### config.mk
export PLATFORM = ihp-sg13g2
export DESIGN_NAME = bias_stream_reader
export DESIGN_NICKNAME = d
export VERILOG_FILES = /design/src/rtl/bias_stream_reader.sv
export SDC_FILE = /design/constraint.sdc
export NUM_CORES = 1
export LEC_CHECK = 0
export ABC_AREA = 1
export BUFFER_PORTS_ARGS = -buffer_cell sg13g2_buf_2
export CORE_ASPECT_RATIO = 0.8
export CORE_UTILIZATION = 45
export CTS_BUF_LIST = sg13g2_buf_2
export CTS_CLUSTER_SIZE = 8
export DETAILED_ROUTE_END_ITERATION = 7
export PLACE_DENSITY = 0.7
export SETUP_SLACK_MARGIN = 0.2
export SLEW_MARGIN = 5
export SYNTH_ARGS = -nofsm -noshare
export SYNTH_HDL_FRONTEND = slang
export SYNTH_SLANG_ARGS = --single-unit
export TNS_END_PERCENT = 20
### constraint.sdc
create_clock -name clk -period 2.4 [get_ports clk]
set_clock_uncertainty 0.2 [all_clocks]
set_input_delay 0.24 -clock clk [delete_from_list [all_inputs] [get_ports clk]]
set_output_delay 0.24 -clock clk [all_outputs]
set_load 0.02 [all_outputs]
### src/rtl/bias_stream_reader.sv
// Bias ROM reader: walks a wrapping address window and streams
// sign-extended bias values to the MAC stage over valid/ready.
module bias_stream_reader #(
  parameter int DATA_W = 8,
  parameter int ADDR_W = 6,
  parameter int NUM_CH = 32,
  parameter int ACC_W  = 16
) (
  input  logic              clk,
  input  logic              rst_n,
  input  logic              start,
  input  logic [ADDR_W-1:0] base_addr,
  input  logic [ADDR_W-1:0] count,
  output logic [ADDR_W-1:0] rom_addr,
  input  logic [DATA_W-1:0] rom_data,
  output logic              m_valid,
  input  logic              m_ready,
  output logic [ACC_W-1:0]  m_data,
  output logic [ADDR_W-1:0] m_index,
  output logic              m_last,
  output logic              busy,
  output logic              done
);

  localparam int CW = ADDR_W + 1;
  localparam logic [ADDR_W-1:0] AMASK = ADDR_W'(NUM_CH - 1);
  localparam logic [CW-1:0] NCH = CW'(NUM_CH);

  typedef enum logic [1:0] {
    IDLE,
    RUN,
    DONE
  } state_t;

  state_t          state;
  logic [CW-1:0]   cnt;
  logic [CW-1:0]   issued;
  logic [CW-1:0]   req;
  logic [CW-1:0]   req_clamp;
  logic            load;
  logic            hs_last;

  assign req       = {1'b0, count};
  assign req_clamp = (req > NCH) ? NCH : req;

  // A new element may be loaded whenever the output slot is free
  // or is being emptied at this same edge.
  assign load    = (state == RUN) && (issued < cnt)
                 && (!m_valid || m_ready);
  assign hs_last = m_valid && m_ready && m_last;

  always_ff @(posedge clk or negedge rst_n) begin
    if (!rst_n) begin
      state    <= IDLE;
      cnt      <= '0;
      issued   <= '0;
      rom_addr <= '0;
      m_valid  <= 1'b0;
      m_data   <= '0;
      m_index  <= '0;
      m_last   <= 1'b0;
      busy     <= 1'b0;
      done     <= 1'b0;
    end else begin
      done <= 1'b0;
      unique case (state)
        IDLE: begin
          if (start) begin
            rom_addr <= base_addr & AMASK;
            cnt      <= req_clamp;
            issued   <= '0;
            if (count != '0) begin
              state <= RUN;
              busy  <= 1'b1;
            end else begin
              state <= DONE;
              done  <= 1'b1;
            end
          end
        end
        RUN: begin
          if (load) begin
            m_data   <= ACC_W'($signed(rom_data));
            m_index  <= issued[ADDR_W-1:0];
            m_last   <= (issued == cnt - 1'b1);
            m_valid  <= 1'b1;
            issued   <= issued + 1'b1;
            rom_addr <= (rom_addr + 1'b1) & AMASK;
          end else if (m_ready) begin
            m_valid <= 1'b0;
          end
          if (hs_last) begin
            state <= DONE;
            done  <= 1'b1;
            busy  <= 1'b0;
          end
        end
        DONE: begin
          state <= IDLE;
        end
        default: begin
          state <= IDLE;
        end
      endcase
    end
  end

endmodule

==> reports/results.txt, run 1 <==
Worst Path Max Fanout - 8
Post-synthesis compound-gate area fraction - 0.111
CTS tree - built
Combinational fraction of design power - 0.393
Final setup violation count - 0
DRT Metal2 WL - 3740 um
Sink Count - 38
YS warnings - 1
Port-buffer cells - 53
Largest family of logic cells by synthesized area - simple AND/OR/NAND/NOR gates
Tap cell count - 0
Starting Density - 0.476
Post-Synthesis Cells - 254
CTS buffer count - 9
Clock slew at reported path FFs - 60 ps
Pint - 0.00163 W
Final hold vios - 0
Routed wl Metal3 - 3110 um
DRC Markers - 0
PostCTS Resize Cnt - 0
CP Capture Type - flip-flop
Critical path type - flip-flop to flip-flop
Cell taking the most area after synthesis - dfrbpq_1
Slew @ Worst Pin - 241 ps
I/O pin total - 56
Clock share of power - 0.085
R2R Setup Slk - 670 ps
CP arrival - 1660 ps
FF+latch count, synth - 38
Cell seen most often among critical-path stages - nand2_1
DR vias - 1756
Max Cap Viol - 0
Status - complete, no violations
Layout cell share with drive strength beyond 1 - 0.201
Fin crit share - 0.722
Netlist cell types - 22
Buffers and inverters on the worst path - 3
Post-synthesis mux area share - 0
RSZ-0062 raised after global routing - false
Total detailed-routing wirelength - 6970 um
Yosys top cell area share - 0.521
Post-synthesis simple-gate area fraction - 0.264
Flop pwr share - 0.521
Fin crit period - 1730 ps
DP HPWL - 5300 um
Largest net degree at the start of global routing - 9
Setup Fix Bufs, Post-CTS - 0
Seq/Total Area, Yosys - 0.521
Final hold slack - 28.2 ps
Mapped Nets - 278
Worst r2r src - issued[1]$_DFFE_PN0P_
Worst r2r path cells - 12
Antenna-violating nets left - 0
Antenna violations before repair - 0
First-pass GRT wire length - 10700 um
Sw Ratio - 0.341
Core area - 7510 um^2
FMAX - 577 MHz
HP Start - base_addr[4]
Full die area - 15400 um^2
Max clock buf depth - 2
Metal4 WL post-DR - 119 um
Slowest-stage cell, CP - dfrbpq_1
Synthesized area - 3570 um^2
Hold crit path type - input port to flip-flop
Remaining Overflow, GRT - 0
Crit path cell chain - xnor2_1, nand2_1, nand2_1, nand2_1, nand2_1, nand2_1, nand2_2, buf_1, buf_1, buf_1, nand2_1, o21ai_1
Net Sw Power - 0.000845 W
Initial DRT Pass Iterations - 4
Vias in the first global route - 1786
Area growth, synth to finish - 22.7%
Worst Hold Depth - 5
Number of core rows - 20
FILL cells - 418
Crit path launch type - flip-flop
First-iteration detailed-routing DRC count - 65
CTS hold repair buffers - 14
CP max stage delay - 260 ps
Synth area leaders - dfrbpq_1, nand2_1, o21ai_1, inv_1, nor2_1
Clock Latency Late Sink - 260 ps
VDD IR max - 0.00451 V
Via density per instance - 5.26
Die width - 135 um
XOR/XNOR share of the synthesized area - 0.0162
Data required, critical path - 2320 ps
Root Buffer - buf_2
CP Launch Point - issued[1]$_DFFE_PN0P_
CP Depth - 12
Die height - 115 um
Relative slew margins - 0.904
RR Endpoint - m_data[6]$_DFFE_PN0P_
Routed wire per std cell - 20.9 um
Routability cong. - 0.505
Inserted Diodes - 0
Setup TNS - 0 ps
Max-fanout violation count - 0
H-tree level count - 3
Nets@finish - 358
Power Dens Cells - 565 nW/um^2
P_leak - 218 nW
GRT Util Overall - 0.0642
Hold EP - rom_addr[4]$_DFFE_PN0P_
Slew Viols, Final - 0
Avg Cell Area, Syn - 14.1 um^2
Worst path top cell family by delay - buffers and inverters
worst register-to-register path, stage by stage, from the launching register on:
cell	delay (ps)
dfrbpq_1	260
xnor2_1	140
nand2_1	90
nand2_1	50
nand2_1	50
nand2_1	40
nand2_1	60
nand2_2	40
buf_1	170
buf_1	180
buf_1	190
nand2_1	90
o21ai_1	50
cell type report:
cell class,count,area (um^2),share of cell area
clock buffers,9,81.6,0.0186
clock inverters,2,10.9,0.00248
inverters,32,178,0.0405
multi-input cells,167,1400,0.319
flip-flops and latches,38,1860,0.424
tie cells,1,7.26,0.00165
repair buffers,85,849,0.194
flip-flops by register name, indices dropped and copies added, names as in the netlist:
| register | flops |
|---|---|
| cnt | 6 |
| m_index | 6 |
| m_data | 8 |
| rom_addr | 5 |
| busy | 1 |
| state | 2 |
| done | 1 |
| m_valid | 1 |
| m_last | 1 |
| issued | 7 |
how the worst max path moves through the flow:
stage / endpoint / slack [ps]
3_3_place_gp: m_index[2]$_DFFE_PN0P_ / 740
5_1_grt: m_data[6]$_DFFE_PN0P_ / 490
3_5_place_dp: m_data[6]$_DFFE_PN0P_ / 700
6_report: m_data[6]$_DFFE_PN0P_ / 670
4_1_cts: m_data[6]$_DFFE_PN0P_ / 660
2_1_floorplan: rom_addr[0]$_DFFE_PN0P_ / 1230
Yosys cell counts (all sizes together):
| library cell | n |
|---|---|
| nand2 | 70 |
| inv | 32 |
| a22oi | 1 |
| dfrbpq | 38 |
| nor3 | 7 |
| nand3 | 15 |
| a21o | 1 |
| buf | 16 |
| xnor2 | 4 |
| tielo | 1 |
| nor4 | 1 |
| nand2b | 6 |
| o21ai | 31 |
| nor2 | 19 |
| a21oi | 10 |
| nor2b | 2 |
placed cells by master (no fill, tap or decap):
cell type | Yosys | layout
a21o_1 | 1 | 1
a21oi_1 | 10 | 10
a22oi_1 | 1 | 1
buf_1 | 11 | 17
buf_2 | 4 | 62
dfrbpq_1 | 38 | 38
dlygate4sd3_1 | 0 | 15
inv_1 | 30 | 32
inv_2 | 2 | 2
nand2_1 | 69 | 69
nand2_2 | 1 | 1
nand2b_1 | 6 | 6
nand3_1 | 15 | 15
nor2_1 | 19 | 19
nor2b_1 | 1 | 1
nor2b_2 | 1 | 1
nor3_1 | 6 | 6
nor3_2 | 1 | 1
nor4_1 | 1 | 1
o21ai_1 | 31 | 31
tielo | 1 | 1
xnor2_1 | 4 | 4
metal layers:
metal   vias to the layer above  GRT usage  part of all wire
Metal5                        -          0                 0
Metal4                        0   0.000628             0.017
Metal3                       23      0.104              0.45
Metal2                      753      0.159              0.54
Metal1                      980          -                 -
per-stage QoR:
| stage | power [W] | util | worst slack (ps) | cells | cell area [um^2] |
|---|---|---|---|---|---|
| 3_5_place_dp | 0.00227 | 0.539 | 697 | 308 | 4050 |
| 3_3_place_gp | 0.00224 | 0.539 | 743 | 308 | 4050 |
| 6_report | 0.00248 | 0.584 | 667 | 334 | 4390 |
| 4_1_cts | 0.00250 | 0.582 | 657 | 333 | 4370 |
| 5_1_grt | 0.00265 | 0.584 | 485 | 334 | 4390 |
| 2_1_floorplan | 0.00196 | - | 1230 | 254 | 3570 |
power by group through the flow:
stage	clock network, W	logic [W]	registers, W
after global placement	0	0.000939	0.00130
after floorplan	0	0.000589	0.00137
final	0.000211	0.000974	0.00129
after detailed placement	0	0.000959	0.00131
after CTS	0.000219	0.000982	0.00129
after global routing	0.000246	0.00109	0.00131
kinds of logic after synthesis:
kind of cell	Yosys count
buffers and inverters	48
DFF	38
other	1
xor gates and xnor gates	4
AOI/OAI and AO/OA	43
and+or+nand+nor	120
Power figures use the tool's default switching activity.
==> run 2: changes to the inputs <==
==> constraint.sdc (replaced) <==
create_clock -name clk -period 1.6 [get_ports clk]
set_clock_uncertainty 0.2 [all_clocks]
set_input_delay 0.16 -clock clk [delete_from_list [all_inputs] [get_ports clk]]
set_output_delay 0.16 -clock clk [all_outputs]
set_load 0.02 [all_outputs]
==> run 2 against run 1 <==
Net effect: setup slack got worse by 420 ps; critical path type unchanged; cell count rose by 4.5%; non-clock buffer count rose by 15; register-to-register slack got worse by 420 ps; combinational power rose by 70%; critical endpoint is now issued[0]$_DFFE_PN0P_; largest power group unchanged; sequential power rose by 50%; critical path depth fell by 1.
==> reports/results.txt, run 2 (same netlist as run 1, synthesis figures left out) <==
Status - complete, no violations
FILL cells - 389
Antenna-violating nets left - 0
Layout cell share with drive strength beyond 1 - 0.238
Data required, critical path - 1540 ps
Number of flip-flops in the largest register - 8
Sink Count - 38
VDD IR max - 0.0117 V
Largest registers - m_data: 8 flops, issued: 7 flops
DP HPWL - 5400 um
Setup TNS - 0 ps
Die height - 115 um
Slew @ Worst Pin - 263 ps
P_leak - 211 nW
Fin crit share - 0.846
H-tree level count - 3
DR vias - 1861
Vias in the first global route - 1941
Port-buffer cells - 53
Critical path type - flip-flop to flip-flop
Worst Path Max Fanout - 8
Slew Viols, Final - 0
First-iteration detailed-routing DRC count - 98
Die width - 135 um
Number of core rows - 20
First-pass GRT wire length - 11300 um
Final hold vios - 0
CTS buffer count - 9
Final setup violation count - 0
Largest net degree at the start of global routing - 9
CTS tree - built
CP arrival - 1290 ps
Tap cell count - 0
RSZ-0062 raised after global routing - true
Nets@finish - 373
Hold crit path type - flip-flop to flip-flop
Dpl cell area - 4100 um^2
Final instance area - 4640 um^2
FMAX - 739 MHz
CP Capture Type - flip-flop
GRT Util Overall - 0.0670
Root Buffer - buf_2
Antenna violations before repair - 0
DRC Markers - 0
Remaining Overflow, GRT - 0
Inserted Diodes - 0
Most frequent cells in the layout - nand2_1, buf_2, dfrbpq_1, inv_1, o21ai_1
Biggest register - m_data
Fin crit period - 1350 ps
Max clock buf depth - 2
Routed wire per std cell - 20.8 um
Initial DRT Pass Iterations - 4
Total detailed-routing wirelength - 7270 um
Via density per instance - 5.33
I/O pin total - 56
Full die area - 15400 um^2
Most common cell after layout, fill and taps aside - nand2_1
Area growth, synth to finish - 29.7%
Starting Density - 0.476
Crit path launch type - flip-flop
Max-fanout violation count - 0
Clock slew at reported path FFs - 70 ps
Clock Latency Late Sink - 250 ps
Relative slew margins - 0.895
Routability cong. - 0.510
Power Dens Cells - 842 nW/um^2
Core area - 7510 um^2
Max Cap Viol - 0
==> run 2: cell count changes in the layout (fill, tap and decap cells not counted), sizes merged <==
cell         delta
buf             +8
dlygate4sd3     +7
==> run 2: repair_timing <==
action                                  in CTS  in global routing
pin swaps                                    0                  2
cloned                                       0                  0
hold buffers                                22                  0
setup buffers                                0                  3
hold endpoints to repair                    27                  0
gates resized for setup                      2                 16
endpoints found under the setup margin       9                 25
==> run 2: per-stage QoR <==
stage | total power, W | util | worst slack, ps | std cells | hold WS (ps)
6_report | 0.00390 | 0.617 | 247 | 349 | 94.6
5_1_grt | 0.00416 | 0.617 | 142 | 349 | 116
4_1_cts | 0.00380 | 0.606 | 179 | 346 | 99.4
3_5_place_dp | 0.00345 | 0.545 | 155 | 313 | 82.4
3_3_place_gp | 0.00341 | 0.545 | 224 | 313 | 76.3
2_1_floorplan | 0.00294 | - | 425 | 254 | 57.0
==> run 2: final timing paths <==
kind                       depth (start not counted)                    end  slack (ps)             startpoint
max                                               11  issued[0]$_DFFE_PN0P_         250  issued[2]$_DFFE_PN0P_
min                                                2  m_data[6]$_DFFE_PN0P_          90  m_data[6]$_DFFE_PN0P_
max reg2reg                                       11  issued[0]$_DFFE_PN0P_         250  issued[2]$_DFFE_PN0P_
min reg2reg                                        2  m_data[6]$_DFFE_PN0P_          90  m_data[6]$_DFFE_PN0P_
max in group asynchronous                          3     cnt[0]$_DFFE_PN0P_         580                  rst_n
min in group asynchronous                          2  m_data[1]$_DFFE_PN0P_         310                  rst_n
==> run 2: metal layers <==
layer,track usage,vias up,routed length (um)
Metal1,-,1010,-
Metal2,0.163,807,3820
Metal3,0.112,44,3240
Metal4,0,0,204
Metal5,0,-,0
==> run 2: final cells by class <==
cell class | instances | area (um^2) | share of cell area
Multi-Input combinational cell | 167 | 1400 | 0.303
Inverter | 32 | 178 | 0.0384
Timing Repair Buffer | 100 | 1090 | 0.234
Clock buffer | 9 | 81.6 | 0.0176
Sequential cell | 38 | 1870 | 0.403
Tie cell | 1 | 7.26 | 0.00157
Clock inverter | 2 | 10.9 | 0.00235
==> run 2: critical path: stages (launching register included) <==
cell and delay (ps):
dfrbpq_2 220, inv_2 60, nor2_2 50, a21oi_1 80
nand2_1 70, nand2_1 40, nand2_1 50, nand2_1 50
nand2_2 100, buf_2 140, nor2_1 100, nand2b_1 90
==> run 2: report_power, final <==
part | switching (W) | internal, W
registers | 0.000159 | 0.00178
logic | 0.000949 | 0.000706
clock network | 0.000198 | 0.000114
total | 0.00131 | 0.00260
==> run 3: changes to the inputs <==
--- a/config.mk
+++ b/config.mk
@@ -5,7 +5,7 @@
 export SDC_FILE = /design/constraint.sdc
 export NUM_CORES = 1
 export LEC_CHECK = 0
-export ABC_AREA = 1
+export ABC_AREA = 0
 export BUFFER_PORTS_ARGS = -buffer_cell sg13g2_buf_2
 export CORE_ASPECT_RATIO = 0.8
 export CORE_UTILIZATION = 45
==> constraint.sdc (replaced) <==
create_clock -name clk -period 1.34 [get_ports clk]
set_clock_uncertainty 0.2 [all_clocks]
set_input_delay 0.134 -clock clk [delete_from_list [all_inputs] [get_ports clk]]
set_output_delay 0.134 -clock clk [all_outputs]
set_load 0.02 [all_outputs]
==> run 3 against run 2 <==
Net effect: the flow now finishes with violations (setup timing); setup slack worse by 300 ps; flip-flop and latch count unchanged; combinational power rose by 15%; sequential power is 15% higher; cell count decreased by 7.2%; synthesized area is 0.56% lower; global-route usage increased by 0.14 points; via count decreased by 4.5%; synthesized cell count fell by 22%; final area rose by 3.9%; critical path type unchanged; largest power group unchanged; highest routed layer unchanged.
==> reports/results.txt, run 3 <==
Power Dens Cells - 958 nW/um^2
Clock Latency Late Sink - 260 ps
Crit path launch type - flip-flop
P_leak - 197 nW
Mapped Nets - 223
Slowest-stage cell, CP - dfrbpq_2
Yosys top cell area share - 0.524
Status - finished, violations left
DRT Metal2 WL - 4060 um
Pre-CTS setup slack - -47.5 ps
Netlist cell types - 31
CP Capture Type - flip-flop
DRC Markers - 0
Setup TNS - -224 ps
VDD IR max - 0.00644 V
Port-buffer cells - 53
FILL cells - 394
Inserted Diodes - 0
I/O pin total - 56
YS warnings - 1
Data required, critical path - 1270 ps
CTS tree - built
First-iteration detailed-routing DRC count - 87
RR Endpoint - rom_addr[0]$_DFFE_PN0P_
First-pass GRT wire length - 11500 um
Worst Path Max Fanout - 8
Fin crit period - 1390 ps
Antenna violations before repair - 0
Final setup violation count - 6
Failing checks - setup timing
Max-fanout violation count - 0
Nets@finish - 343
Crit path cell chain - nor2b_2, or4_1, a21o_1, o21ai_1, buf_4, o21ai_1, o21ai_1
Vias in the first global route - 1833
H-tree level count - 3
HP Start - busy$_DFFE_PN0P_
Starting Density - 0.475
Synth cell count leaders - dfrbpq_1, o21ai_1, mux2_1
Core area - 7480 um^2
Antenna-violating nets left - 0
Cell seen most often among critical-path stages - o21ai_1
Die width - 134 um
Worst path top cell family by delay - compound AO/OA/AOI/OAI gates
Max Cap Viol - 0
Hold EP - busy$_DFFE_PN0P_
Worst Hold Depth - 2
Avg Cell Area, Syn - 17.9 um^2
Dpl cell area - 4140 um^2
Most frequent cells in the layout - buf_2, buf_1, o21ai_1, dfrbpq_1, dlygate4sd3_1
DP HPWL - 5280 um
Fin crit share - 1.04
Area growth, synth to finish - 35.5%
FMAX - 720 MHz
Routed wire per std cell - 22.7 um
Metal4 WL post-DR - 84 um
Initial DRT Pass Iterations - 4
Die height - 114 um
Clock slew at reported path FFs - 60 ps
Full die area - 15400 um^2
CTS buffer count - 9
Remaining Overflow, GRT - 0
CP arrival - 1320 ps
Tap cell count - 0
Buffers and inverters on the worst path - 1
R2R Setup Slk - -50 ps
Layout cell share with drive strength beyond 1 - 0.275
FF+latch count, synth - 38
Post-Synthesis Cells - 199
Slew Viols, Final - 0
Worst r2r src - issued[5]$_DFFE_PN0P_
Sink Count - 38
Final setup margin - -49.4 ps
Synth area leaders - dfrbpq_1, mux2_1, o21ai_1, a21oi_1, buf_1
Main synth FF type - dfrbpq_1
Hold crit path type - flip-flop to flip-flop
Most common cell after layout, fill and taps aside - buf_2
GRT Util Overall - 0.0684
Largest registers - m_data: 8 flops, issued: 7 flops
Routability cong. - 0.511
Relative slew margins - 0.897
Number of core rows - 20
CP max stage delay - 200 ps
Routed wl Metal3 - 3200 um
Synthesized area - 3550 um^2
Cell taking the most area after synthesis - dfrbpq_1
Number of flip-flops in the largest register - 8
Total detailed-routing wirelength - 7340 um
Largest net degree at the start of global routing - 9
Worst r2r path cells - 7
Max clock buf depth - 2
Slew @ Worst Pin - 258 ps
DR vias - 1777
Biggest register - m_data
Via density per instance - 5.48
Most numerous cell in the Yosys netlist - dfrbpq_1
Seq/Total Area, Yosys - 0.524
Root Buffer - buf_2
RSZ-0062 raised after global routing - true
Final hold vios - 0
Final instance area - 4820 um^2
Critical path type - flip-flop to flip-flop
==> run 3: changes by cell type in the layout (fill, tap and decap cells not counted), moves of 11 or more <==
| cell | previous run | this run |
|---|---|---|
| nor2_1 | 17 | 6 |
| mux2_1 | 0 | 18 |
| nand3_1 | 15 | 4 |
| inv_1 | 32 | 11 |
| nand2_1 | 69 | 11 |
| buf_1 | 14 | 46 |
==> run 3: how the worst max path moves through the flow <==
stage | from | endpoint | slack (ps) | cells after the start
5_1_grt | issued[5]$_DFFE_PN0P_ | rom_addr[0]$_DFFE_PN0P_ | -160 | 7
2_1_floorplan | issued[4]$_DFFE_PN0P_ | m_data[0]$_DFFE_PN0P_ | 80 | 8
3_5_place_dp | m_valid$_DFFE_PN0P_ | issued[3]$_DFFE_PN0P_ | -50 | 6
4_1_cts | m_valid$_DFFE_PN0P_ | rom_addr[0]$_DFFE_PN0P_ | 10 | 7
3_3_place_gp | m_valid$_DFFE_PN0P_ | rom_addr[3]$_DFFE_PN0P_ | 10 | 7
6_report | issued[5]$_DFFE_PN0P_ | rom_addr[0]$_DFFE_PN0P_ | -50 | 7
==> run 3: final cells by class <==
| class | count | area, um^2 | area share |
|---|---|---|---|
| Clock inverter | 2 | 10.9 | 0.00226 |
| Timing Repair Buffer | 126 | 1250 | 0.260 |
| Inverter | 10 | 59.9 | 0.0124 |
| Tie cell | 1 | 7.26 | 0.00151 |
| Multi-Input combinational cell | 133 | 1480 | 0.308 |
| Clock buffer | 14 | 127 | 0.0264 |
| Sequential cell | 38 | 1880 | 0.389 |
==> run 3: report_power, final <==
part	total (W)	internal (W)	switching [W]
registers	0.00224	0.00207	0.000168
logic	0.00191	0.000935	0.000971
clock network	0.000469	0.000207	0.000262
total	0.00461	0.00321	0.00140
==> run 3: metal layers <==
metal / track usage / vias up / part of all wire
Metal4: 0 / 0 / 0.011
Metal2: 0.174 / 791 / 0.55
Metal3: 0.108 / 20 / 0.44
Metal1: - / 966 / -
Metal5: 0 / - / 0
==> run 3: worst reg2reg max path, stage delays in order, from the launching register on <==
cell and delay (ps):
dfrbpq_2 200, nor2b_2 90, or4_1 200, a21o_1 140
o21ai_1 140, buf_4 160, o21ai_1 60, o21ai_1 80
==> run 3: logic make-up (layout without fill, tap and decap cells) <==
group | count (synthesis) | after routing | share of synthesized area
compound gates | 56 | 56 | 0.154
mux | 19 | 19 | 0.103
buf+inv | 27 | 152 | 0.0623
simple gates | 56 | 56 | 0.148
flops | 38 | 38 | 0.524
xor+xnor | 2 | 2 | 0.00817
other cells | 1 | 1 | 0.00204
==> run 3: metrics by stage <==
step | total power (W) | hold slack [ps] | utilization | instances
4_1_cts | 0.00453 | 100 | 0.627 | 311
2_1_floorplan | 0.00347 | 29.6 | - | 199
5_1_grt | 0.00489 | 134 | 0.644 | 324
3_5_place_dp | 0.00399 | 80.5 | 0.553 | 266
3_3_place_gp | 0.00394 | 80.3 | 0.553 | 266
6_report | 0.00461 | 97.5 | 0.644 | 324
==> run 3: what timing repair did <==
action                                 CTS  global route
resized for setup                        3            10
endpoints found under the hold margin   27             0
setup endpoints to repair               28            42
pin swaps                                4            13
setup buffers                            7            13
hold buffers                            22             0
